### config.mk
export PLATFORM = ihp-sg13g2
export DESIGN_NAME = avalon_pio_gen2
export DESIGN_NICKNAME = d
export VERILOG_FILES = /design/src/rtl/pio_gen2_pkg.sv /design/src/rtl/pio_edge_sync.sv /design/src/rtl/avalon_pio_gen2.sv
export SDC_FILE = /design/constraint.sdc
export NUM_CORES = 1
export LEC_CHECK = 0
export BUFFER_PORTS_ARGS = -buffer_cell sg13g2_buf_4
export CAP_MARGIN = 20
export CORE_MARGIN = 20
export CORE_UTILIZATION = 50
export CTS_CLUSTER_DIAMETER = 150
export DETAILED_ROUTE_END_ITERATION = 6
export HOLD_SLACK_MARGIN = 0.08
export PLACE_DENSITY = 0.87
export SETUP_SLACK_MARGIN = 0.05
export SLEW_MARGIN = 20
export SYNTH_ARGS = -nofsm -noshare
export SYNTH_HDL_FRONTEND = slang
export SYNTH_HIERARCHICAL = 1
export SYNTH_SLANG_ARGS = --single-unit
### constraint.sdc
create_clock -name clk -period 1.3 [get_ports clk]
set_clock_uncertainty 0.05 [all_clocks]
set_input_delay 0.195 -clock clk [delete_from_list [all_inputs] [get_ports clk]]
set_output_delay 0.195 -clock clk [all_outputs]
set_load 0.01 [all_outputs]
### src/rtl/pio_gen2_pkg.sv
// Shared constants for the avalon_pio_gen2 PIO: register word addresses and edge-capture modes.
package pio_gen2_pkg;

  localparam logic [2:0] ADDR_DATA    = 3'd0;
  localparam logic [2:0] ADDR_DIR     = 3'd1;
  localparam logic [2:0] ADDR_IRQMASK = 3'd2;
  localparam logic [2:0] ADDR_EDGECAP = 3'd3;
  localparam logic [2:0] ADDR_OUTSET  = 3'd4;
  localparam logic [2:0] ADDR_OUTCLR  = 3'd5;

  localparam int EDGE_RISE = 0;
  localparam int EDGE_FALL = 1;
  localparam int EDGE_ANY  = 2;

endpackage

### src/rtl/pio_edge_sync.sv
// Two-flop pin synchroniser plus a delay flop and per-bit edge detector.
// The edge pulse is combinational from the synchronised value and its one-cycle delay.
module pio_edge_sync
  import pio_gen2_pkg::*;
#(
  parameter int unsigned WIDTH     = 4,
  parameter int          EDGE_MODE = EDGE_RISE
) (
  input  logic             clk,
  input  logic             reset_n,
  input  logic [WIDTH-1:0] in_port,
  output logic [WIDTH-1:0] in_sync,
  output logic [WIDTH-1:0] edge_pulse
);

  logic [WIDTH-1:0] sync1;
  logic [WIDTH-1:0] sync2;
  logic [WIDTH-1:0] prev;

  always_ff @(posedge clk or negedge reset_n) begin
    if (!reset_n) begin
      sync1 <= '0;
      sync2 <= '0;
      prev  <= '0;
    end else begin
      sync1 <= in_port;
      sync2 <= sync1;
      prev  <= sync2;
    end
  end

  assign in_sync = sync2;

  always_comb begin
    edge_pulse = sync2 & ~prev;
    case (EDGE_MODE)
      EDGE_FALL: edge_pulse = ~sync2 & prev;
      EDGE_ANY:  edge_pulse = sync2 ^ prev;
      default:   edge_pulse = sync2 & ~prev;
    endcase
  end

endmodule

### src/rtl/avalon_pio_gen2.sv
// Avalon-MM PIO slave with per-bit direction, edge capture and maskable level irq.
// Define PIO_SETCLR_EN to build the OUTSET/OUTCLEAR atomic set/clear registers.
module avalon_pio_gen2
  import pio_gen2_pkg::*;
#(
  parameter int unsigned      WIDTH     = 4,
  parameter logic [WIDTH-1:0] RESET_OUT = '0,
  parameter logic [WIDTH-1:0] RESET_DIR = '0,
  parameter int               EDGE_MODE = EDGE_RISE
) (
  input  logic             clk,
  input  logic             reset_n,
  input  logic [2:0]       address,
  input  logic             chipselect,
  input  logic             write_n,
  input  logic             read_n,
  input  logic [31:0]      writedata,
  output logic [31:0]      readdata,
  input  logic [WIDTH-1:0] in_port,
  output logic [WIDTH-1:0] out_port,
  output logic [WIDTH-1:0] oe_port,
  output logic             irq
);

  // Bus handshake: no wait states. A read (rd) is accepted in the cycle it is
  // asserted and readdata is valid on the following cycle; a write (wr) is
  // accepted in its cycle. If both are asserted, rd returns pre-write contents.
  logic             wr;
  logic             rd;
  logic [WIDTH-1:0] wdata;
  logic [WIDTH-1:0] data_out;
  logic [WIDTH-1:0] data_next;
  logic [WIDTH-1:0] dir;
  logic [WIDTH-1:0] irqmask;
  logic [WIDTH-1:0] edgecap;
  logic [WIDTH-1:0] cap_clr;
  logic [WIDTH-1:0] in_sync;
  logic [WIDTH-1:0] edge_pulse;
  logic [31:0]      rd_mux;
  logic             unused_wdata;

  assign wr           = chipselect & ~write_n;
  assign rd           = chipselect & ~read_n;
  assign wdata        = writedata[WIDTH-1:0];
  assign unused_wdata = ^writedata;

  pio_edge_sync #(
    .WIDTH     (WIDTH),
    .EDGE_MODE (EDGE_MODE)
  ) u_edge_sync (
    .clk        (clk),
    .reset_n    (reset_n),
    .in_port    (in_port),
    .in_sync    (in_sync),
    .edge_pulse (edge_pulse)
  );

  always_comb begin
    rd_mux = '0;
    case (address)
      ADDR_DATA:    rd_mux[WIDTH-1:0] = (dir & data_out) | (~dir & in_sync);
      ADDR_DIR:     rd_mux[WIDTH-1:0] = dir;
      ADDR_IRQMASK: rd_mux[WIDTH-1:0] = irqmask;
      ADDR_EDGECAP: rd_mux[WIDTH-1:0] = edgecap;
      default:      rd_mux = '0;
    endcase
  end

  always_comb begin
    data_next = data_out;
    if (wr) begin
      case (address)
        ADDR_DATA:   data_next = wdata;
`ifdef PIO_SETCLR_EN
        ADDR_OUTSET: data_next = data_out | wdata;
        ADDR_OUTCLR: data_next = data_out & ~wdata;
`endif
        default:     data_next = data_out;
      endcase
    end
  end

  // A new edge in the same cycle as its write-1-clear keeps the bit set.
  assign cap_clr = (wr && address == ADDR_EDGECAP) ? wdata : '0;

  always_ff @(posedge clk or negedge reset_n) begin
    if (!reset_n) begin
      data_out <= RESET_OUT;
      dir      <= RESET_DIR;
      irqmask  <= '0;
      edgecap  <= '0;
      irq      <= 1'b0;
      readdata <= '0;
    end else begin
      data_out <= data_next;
      if (wr && address == ADDR_DIR)     dir     <= wdata;
      if (wr && address == ADDR_IRQMASK) irqmask <= wdata;
      edgecap <= (edgecap & ~cap_clr) | edge_pulse;
      irq     <= |(edgecap & irqmask);
      if (rd) readdata <= rd_mux;
    end
  end

  assign out_port = data_out;
  assign oe_port  = dir;

endmodule

==> flow_summary.toml, run 1 <==
[run_status]
status = "completed"

[worst_setup_path]
worst-path-buf-inv = 1
cp-end-kind = "flip-flop"
cp.required_ns = 1.35
worstPathArrival_ns = 0.89
critPathKind = "in2reg"
cpPeakStageDelay_ns = 0.28
cp_slowest_cell = "nor4_2"
crit_fanout = 4
crit_family = "simple AND/OR/NAND/NOR gates"
crit_chain = "buf_4, nand2b_2, nor4_2, mux2_1"
cp-start-kind = "input port"

[clock_tree]
cts.sinks = 33
cts_root_buffer = "buf_4"
cts_buffers = 9
cts.repair.resized = 0
ctsHoldBuffers = 4
path_clk_slew_ns = 0.04
clock_tree.buffer_depth = 2
htree_num_levels = 3
clock_latency_ns = 0.22
cts_tree = "built"
post_cts.repair.setup_buffers = 0

[detailed_routing]
drtIter0Drc = 49
vias = 961
drc = 0
wl_per_cell_microns = 26.3
ant_nets = 0
viasPerCell = 5.17
drt_wl_total_microns = 4890
first_pass_iters = 4

[floorplanning]
design.core.area_sq_um = 5000
die_y_microns = 114
start_util = 0.545
dieArea_sq_um = 13000
row_count = 18
die_w_microns = 114
ios = 85
nWellTaps = 0

[synthesis]
yosys_most_used_dff = "dfrbpq_1"
synth_comb_area_leader = "simple AND/OR/NAND/NOR gates"
yosysSeqAreaShare = 0.594
yosys.area.top_type = "dfrbpq_1"
synth-simple-area-share = 0.129
synth_top_cell_area_share = 0.594
synth_xor_area_frac = 0
synth_mux_area_frac = 0.0933
synth_commonest_cells = "33 x dfrbpq_1, 28 x buf_1, 14 x mux2_1, 8 x o21ai_1, 7 x nand2_1"
synth_cells = 134
avgSynthCellArea_sq_um = 20.3
synth.distinct_cells = 25
netlist_area_sq_um = 2720
synth-seq-cells = 33
yosysMostFrequentCell = "dfrbpq_1"
synth_compound_area_frac = 0.0813
netlist_top_cells_area = "dfrbpq_1 59%, mux2_1 9.3%, buf_1 7.5%"
yosysWarnings = 4

[placed_design]
gp_congestion = 0.524
place.port_buffers = 28
place_inst = 166
hpwl_microns = 3850

[sta]
drv_slew = 0
fin_crit_sh = 0.646
drv_fanout = 0
max_slew_margin = 0.861
final.min_clock_period_ns = 0.840
worst_pin_slew_ns = 0.347
fmax_mhz = 1190
finalSetupViolCount = 0
hold_viol = 0
rsz0062_at_grt = "false"
setup_tns_ns = 0

[cells_and_area]
syn2layout_area_growth_pct = 22.9
final_nets = 225
fin_util = 0.670
fin_cells = 186
n_fill_cell = 242
drive_gt1_frac = 0.258
multi_input_area_sq_um = 826
seqCellArea_sq_um = 1620
antenna_cells = 0

[global_route]
grt_pass1_wl_microns = 7420
overflow = 0
grt_pass1_vias = 1074
antenna_found_initial = 0
track_usage = 0.0568
grt_max_degree = 9

[power]
powerDensity_nw_per_um2 = 717
p_leak_nw = 125
vdd_drop_max_mv = 5.55

[min_path]
hold_path_class = "in2async"

[run]
maxCapViolCount = 0
==> cells by family after synthesis <==
family	count (synthesis)
multiplexers	14
AO/OA/AOI/OAI	20
AND/OR/NAND/NOR	34
buffers and inverters	32
other	1
flip-flops	33
==> sequential cells by signal, summed over array words and instances, names as in the netlist <==
signal               count
u_edge_sync/in_sync      4
edgecap                  4
irq                      1
out_port                 4
oe_port                  4
u_edge_sync/sync1        4
u_edge_sync/prev         4
readdata                 4
irqmask                  4
==> through the flow <==
| step | hold WS [ns] | area [sq um] | setup slack, ns | power [mW] |
|---|---|---|---|---|
| final | 0.124 | 3350 | 0.460 | 2.40 |
| after global routing | 0.107 | 3350 | 0.435 | 2.50 |
| after CTS | 0.116 | 3350 | 0.448 | 2.42 |
| after detailed placement | 0.134 | 3110 | 0.229 | 1.90 |
| after global placement | 0.135 | 3110 | 0.235 | 1.89 |
| after floorplan | 0.134 | 2920 | 0.441 | 1.74 |
==> placed cells by master (no fill, tap or decap), types with 3 or more instances in the layout <==
cell type       n
o21ai_1         8
buf_4          37
mux2_1         14
a21o_1          4
or2_1           3
nand2_1         7
buf_1           7
nand2b_1        5
nor2b_2         5
nor2b_1         4
dfrbpq_1       33
a221oi_1        4
dlygate4sd3_1   4
tielo          28
inv_1           9
==> layer usage <==
layer | part of all wire | routed length, microns | vias to the layer above | global-route usage
Metal1 | - | - | 530 | -
Metal3 | 0.42 | 2040 | 4 | 0.0849
Metal4 | 0.0022 | 11 | 0 | 0
Metal2 | 0.58 | 2850 | 427 | 0.150
Metal5 | 0 | 0 | - | 0
==> cell type report <==
type | instances | area share
clock inverter | 7 | 0.0114
tie | 28 | 0.0607
multi-input combinational | 68 | 0.247
sequential | 33 | 0.483
clock buffer | 9 | 0.0390
timing repair buffer | 39 | 0.156
inverter | 2 | 0.00325
==> final timing paths <==
path,from,endpoint,slack [ns],depth (start not counted)
min in group clk,writedata[3],irqmask[3]$_DFFE_PN0P_,0.12,2
min,reset_n,oe_port[3]$_DFFE_PN0P_,0.12,1
min reg2reg,u_edge_sync/sync1[0]$_DFF_PN0_,u_edge_sync/in_sync[0]$_DFF_PN0_,0.15,0
max,write_n,out_port[2]$_DFFE_PN0P_,0.46,4
max in group asynchronous,reset_n,out_port[1]$_DFFE_PN0P_,0.78,2
max reg2reg,oe_port[2]$_DFFE_PN0P_,readdata[2]$_DFFE_PN0P_,0.53,4
==> report_power, final <==
part           internal, mW  switching (mW)
logic                 0.196           0.132
clock network         0.269           0.243
registers              1.50          0.0583
Note: power is estimated with default switching activity, not from simulation.
==> inputs of run 2 (changes only) <==
--- a/config.mk
+++ b/config.mk
@@ -8,11 +8,11 @@
 export BUFFER_PORTS_ARGS = -buffer_cell sg13g2_buf_4
 export CAP_MARGIN = 20
 export CORE_MARGIN = 20
-export CORE_UTILIZATION = 50
+export CORE_UTILIZATION = 46
 export CTS_CLUSTER_DIAMETER = 150
 export DETAILED_ROUTE_END_ITERATION = 6
 export HOLD_SLACK_MARGIN = 0.08
-export PLACE_DENSITY = 0.87
+export PLACE_DENSITY = 0.8
 export SETUP_SLACK_MARGIN = 0.05
 export SLEW_MARGIN = 20
 export SYNTH_ARGS = -nofsm -noshare
==> constraint.sdc (replaced) <==
create_clock -name clk -period 0.8 [get_ports clk]
set_clock_uncertainty 0.05 [all_clocks]
set_input_delay 0.12 -clock clk [delete_from_list [all_inputs] [get_ports clk]]
set_output_delay 0.12 -clock clk [all_outputs]
set_load 0.01 [all_outputs]
==> flow_summary.toml, run 2 (synthesis results as in run 1) <==
[clock_tree]
clock_latency_ns = 0.22
htree_num_levels = 3
cts_root_buffer = "buf_4"
cts.sinks = 33
cts_tree = "built"
clock_tree.buffer_depth = 2
path_clk_slew_ns = 0.04
cts_buffers = 9

[cells_and_area]
final_nets = 247
final_common_cell = "buf_4"
n_fill_cell = 254
syn2layout_area_growth_pct = 33.0
antenna_cells = 0
final_cell_mix = "36 x buf_4, 28 x tielo, 27 x dfrbpq_1"
fin_util = 0.661
drive_gt1_frac = 0.317

[placed_design]
place.port_buffers = 28
gp_congestion = 0.549
hpwl_microns = 4170

[worst_setup_path]
crit_fanout = 3
cp-endpoint = "out_port[3]$_DFFE_PN0P_"
r2r_end = "readdata[3]$_DFFE_PN0P_"
r2r_cells = 4
cpPeakStageDelay_ns = 0.20
cp_num_cells = 5
crit_chain = "buf_4, nand2b_2, nor4_2, buf_2, mux2_1"
worst-path-buf-inv = 2
critPathKind = "in2reg"
crit_family = "simple AND/OR/NAND/NOR gates"
cp_slowest_cell = "nor4_2"
startpoint = "write_n"
worstPathArrival_ns = 0.80
cp.required_ns = 0.86
ff2ff_setup_slack_ns = 0.06
cp-end-kind = "flip-flop"
cp-start-kind = "input port"
r2r-start = "oe_port[3]$_DFFE_PN0P_"

[detailed_routing]
first_pass_iters = 4
drt_wl_total_microns = 5360
wl_per_cell_microns = 25.8
viasPerCell = 5.19
ant_nets = 0
drc = 0
vias = 1079
drtIter0Drc = 53

[floorplanning]
nWellTaps = 0
die_y_microns = 117
dieArea_sq_um = 13700
ios = 85
design.core.area_sq_um = 5480
start_util = 0.497
row_count = 19
die_w_microns = 117

[min_path]
min_delay_path_depth = 3
hold_path_class = "in2reg"

[power]
vdd_drop_max_mv = 9.15
powerDensity_nw_per_um2 = 1100
p_total_mw = 4.00
p_leak_nw = 143

[run]
maxCapViolCount = 0

[global_route]
overflow = 0
track_usage = 0.0579
grt_pass1_vias = 1166
grt_pass1_wl_microns = 8300
antenna_found_initial = 0
grt_max_degree = 9

[sta]
final.min_clock_period_ns = 0.745
hold_viol = 0
rsz0062_at_grt = "true"
drv_fanout = 0
finalSetupViolCount = 0
fmax_mhz = 1340
fin_crit_sh = 0.931
worst_pin_slew_ns = 0.237
max_slew_margin = 0.905
drv_slew = 0

[run_status]
status = "completed"
-- run 2: changes by cell type in the layout (fill, tap and decap cells not counted) --
cell / before / now
buf_2: 0 / 10
dfrbpq_1: 33 / 27
dfrbpq_2: 0 / 6
buf_1: 7 / 12
dlygate4sd3_1: 4 / 9
buf_8: 0 / 3
buf_4: 37 / 36
-- run 2: layout make-up --
cell class / instances / area (sq um) / share of cell area
Clock buffer: 9 / 131 / 0.0361
Inverter: 2 / 10.9 / 0.00300
Multi-Input combinational cell: 68 / 826 / 0.228
Clock inverter: 7 / 38.1 / 0.0105
Timing Repair Buffer: 61 / 787 / 0.217
Sequential cell: 33 / 1630 / 0.449
Tie cell: 28 / 203 / 0.0561
-- run 2: layer usage --
metal / vias up / track usage / wire length, microns
Metal4: 3 / 0 / 65
Metal2: 485 / 0.137 / 2670
Metal5: - / 0 / 7
Metal1: 571 / - / -
Metal3: 20 / 0.0991 / 2620
-- run 2: stage by stage --
stage                     area [sq um]  hold slack, ns  setup WS, ns  std cells  setup TNS (ns)
final                             3620           0.106        0.0553        208               0
after CTS                         3610          0.0876        0.0524        207               0
after floorplan                   2920           0.102        0.0164        161               0
after detailed placement          3270           0.136        -0.180        181           -1.97
after global placement            3270           0.134        -0.157        181           -1.43
after global routing              3620           0.101       -0.0168        208         -0.0168
-- run 2: power breakdown --
group          internal (mW)  switching, mW
registers               2.46         0.0945
logic                  0.370          0.236
clock network          0.438          0.406
-- run 2: worst min-delay path by stage --
stage                                             to                            from  slack, ns
detailed placement  u_edge_sync/in_sync[0]$_DFF_PN0_  u_edge_sync/sync1[0]$_DFF_PN0_       0.14
global route                 readdata[2]$_DFFE_PN0P_                      address[2]       0.10
CTS                          readdata[2]$_DFFE_PN0P_                      address[2]       0.09
floorplan             u_edge_sync/sync1[0]$_DFF_PN0_                      in_port[0]       0.10
finish                       readdata[2]$_DFFE_PN0P_                      address[2]       0.11
global placement    u_edge_sync/in_sync[0]$_DFF_PN0_  u_edge_sync/sync1[0]$_DFF_PN0_       0.13
-- run 2: worst min-delay path, cell delays in order --
cell and delay [ns]:
buf_4 0.08, or2_1 0.09, o21ai_1 0.06
-- run 2: what timing repair did --
action,CTS,global route
setup buffers,1,1
pin swaps,0,7
resized for setup,2,6
hold buffers,9,0
endpoints found under the hold margin,19,0
setup endpoints to repair,1,10
==> inputs of run 3 (changes only) <==
--- a/config.mk
+++ b/config.mk
@@ -13,7 +13,7 @@
 export DETAILED_ROUTE_END_ITERATION = 6
 export HOLD_SLACK_MARGIN = 0.08
 export PLACE_DENSITY = 0.8
-export SETUP_SLACK_MARGIN = 0.05
+export SETUP_SLACK_MARGIN = 0.3
 export SLEW_MARGIN = 20
 export SYNTH_ARGS = -nofsm -noshare
 export SYNTH_HDL_FRONTEND = slang
==> flow_summary.toml, run 3 (synthesis results as in run 1) <==
[worst_setup_path]
r2r_end = "readdata[1]$_DFFE_PN0P_"
startpoint = "oe_port[3]$_DFFE_PN0P_"
cp_slowest_cell = "dfrbpq_2"
cpPeakStageDelay_ns = 0.20
ff2ff_setup_slack_ns = 0.05
crit_chain = "buf_1, buf_8"
crit_family = "flip-flops"
r2r-start = "oe_port[1]$_DFFE_PN0P_"
cp-end-kind = "primary output"
worst-path-buf-inv = 2
critPathKind = "reg2out"
worstPathArrival_ns = 0.59
r2r_cells = 4
cp-start-kind = "flip-flop"
cp.required_ns = 0.63
crit_fanout = 4

[cells_and_area]
final_cell_mix = "28 x tielo, 24 x buf_1, 20 x buf_4"
n_fill_cell = 240
syn2layout_area_growth_pct = 44.0
seqCellArea_sq_um = 1650
final_common_cell = "tielo"
antenna_cells = 0
drive_gt1_frac = 0.383
final_nets = 253
multi_input_area_sq_um = 844
finalInstanceArea_sq_um = 3920

[power]
p_total_mw = 4.23
vdd_drop_max_mv = 8.75
p_leak_nw = 134
powerDensity_nw_per_um2 = 1080

[global_route]
grt_pass1_vias = 1185
overflow = 0
antenna_found_initial = 0
track_usage = 0.0600
grt_max_degree = 9
grt_pass1_wl_microns = 8520

[clock_tree]
htree_num_levels = 3
cts_buffers = 9
clock_latency_ns = 0.22
ctsHoldBuffers = 4
clock_tree.buffer_depth = 2
path_clk_slew_ns = 0.04
cts_tree = "built"
cts_root_buffer = "buf_4"
cts.sinks = 33

[detailed_routing]
first_pass_iters = 4
wl_per_cell_microns = 26.6
ant_nets = 0
vias = 1061
drc = 0
drt_wl_total_microns = 5680
viasPerCell = 4.96
drtIter0Drc = 45

[floorplanning]
start_util = 0.497
ios = 85
nWellTaps = 0
die_w_microns = 117
design.core.area_sq_um = 5480
row_count = 19
die_y_microns = 117
dieArea_sq_um = 13700

[sta]
finalSetupViolCount = 0
rsz0062_at_grt = "true"
max_slew_margin = 0.933
worst_pin_slew_ns = 0.168
setup_tns_ns = 0
fin_crit_sh = 0.951
drv_slew = 0
final.min_clock_period_ns = 0.761
drv_fanout = 0
fmax_mhz = 1310
hold_viol = 0

[placed_design]
place.port_buffers = 28
place_area_sq_um = 3290
gp_congestion = 0.551
hpwl_microns = 4160

[run]
maxCapViolCount = 0

[run_status]
status = "completed"

[min_path]
hold_path_class = "in2async"
run 3: cell type report:
| cell class | count | area share |
|---|---|---|
| Inverter | 2 | 0.00278 |
| Timing Repair Buffer | 67 | 0.267 |
| Sequential cell | 33 | 0.421 |
| Clock inverter | 7 | 0.00972 |
| Multi-Input combinational cell | 68 | 0.215 |
| Clock buffer | 9 | 0.0333 |
| Tie cell | 28 | 0.0518 |
run 3: how the worst max path moves through the flow:
stage	to	slack, ns	depth (start not counted)
after floorplan	out_port[2]$_DFFE_PN0P_	0.02	3
after global placement	readdata[3]$_DFFE_PN0P_	-0.10	6
after detailed placement	readdata[3]$_DFFE_PN0P_	-0.13	6
after CTS	readdata[3]$_DFFE_PN0P_	0.05	4
after global routing	readdata[3]$_DFFE_PN0P_	-0.05	4
final	oe_port[3]	0.04	2
run 3: per-stage QoR:
stage / worst slack, ns / util / hold WS (ns) / instances
6_report: 0.0388 / 0.715 / 0.0497 / 214
5_1_grt: -0.0470 / 0.715 / 0.0306 / 214
4_1_cts: 0.0491 / 0.700 / 0.0379 / 209
3_5_place_dp: -0.127 / 0.601 / 0.141 / 181
3_3_place_gp: -0.105 / 0.601 / 0.135 / 181
2_1_floorplan: 0.0164 / - / 0.102 / 161
run 3: worst register-to-register path: stages, from the launching register on:
cell      delay [ns]
dfrbpq_2        0.21
nand2b_1        0.09
o21ai_1         0.09
a221oi_1        0.09
a21oi_1         0.08
run 3: what timing repair did:
item                       in CTS  in global routing
gates resized for setup        33                  7
hold endpoints to repair       18                 14
pin swaps                      13                  6
setup buffers                   8                  5
setup endpoints to repair      34                 34
run 3: layer usage:
metal	track usage	vias to the layer above	wire length (microns)
Metal1	-	586	-
Metal2	0.154	463	3130
Metal5	0	-	0
Metal4	0	0	51
Metal3	0.0939	12	2510
run 3: power breakdown:
part	internal [mW]	switching, mW	total (mW)
Sequential	2.48	0.118	2.60
Combinational	0.531	0.258	0.789
Clock	0.438	0.407	0.845
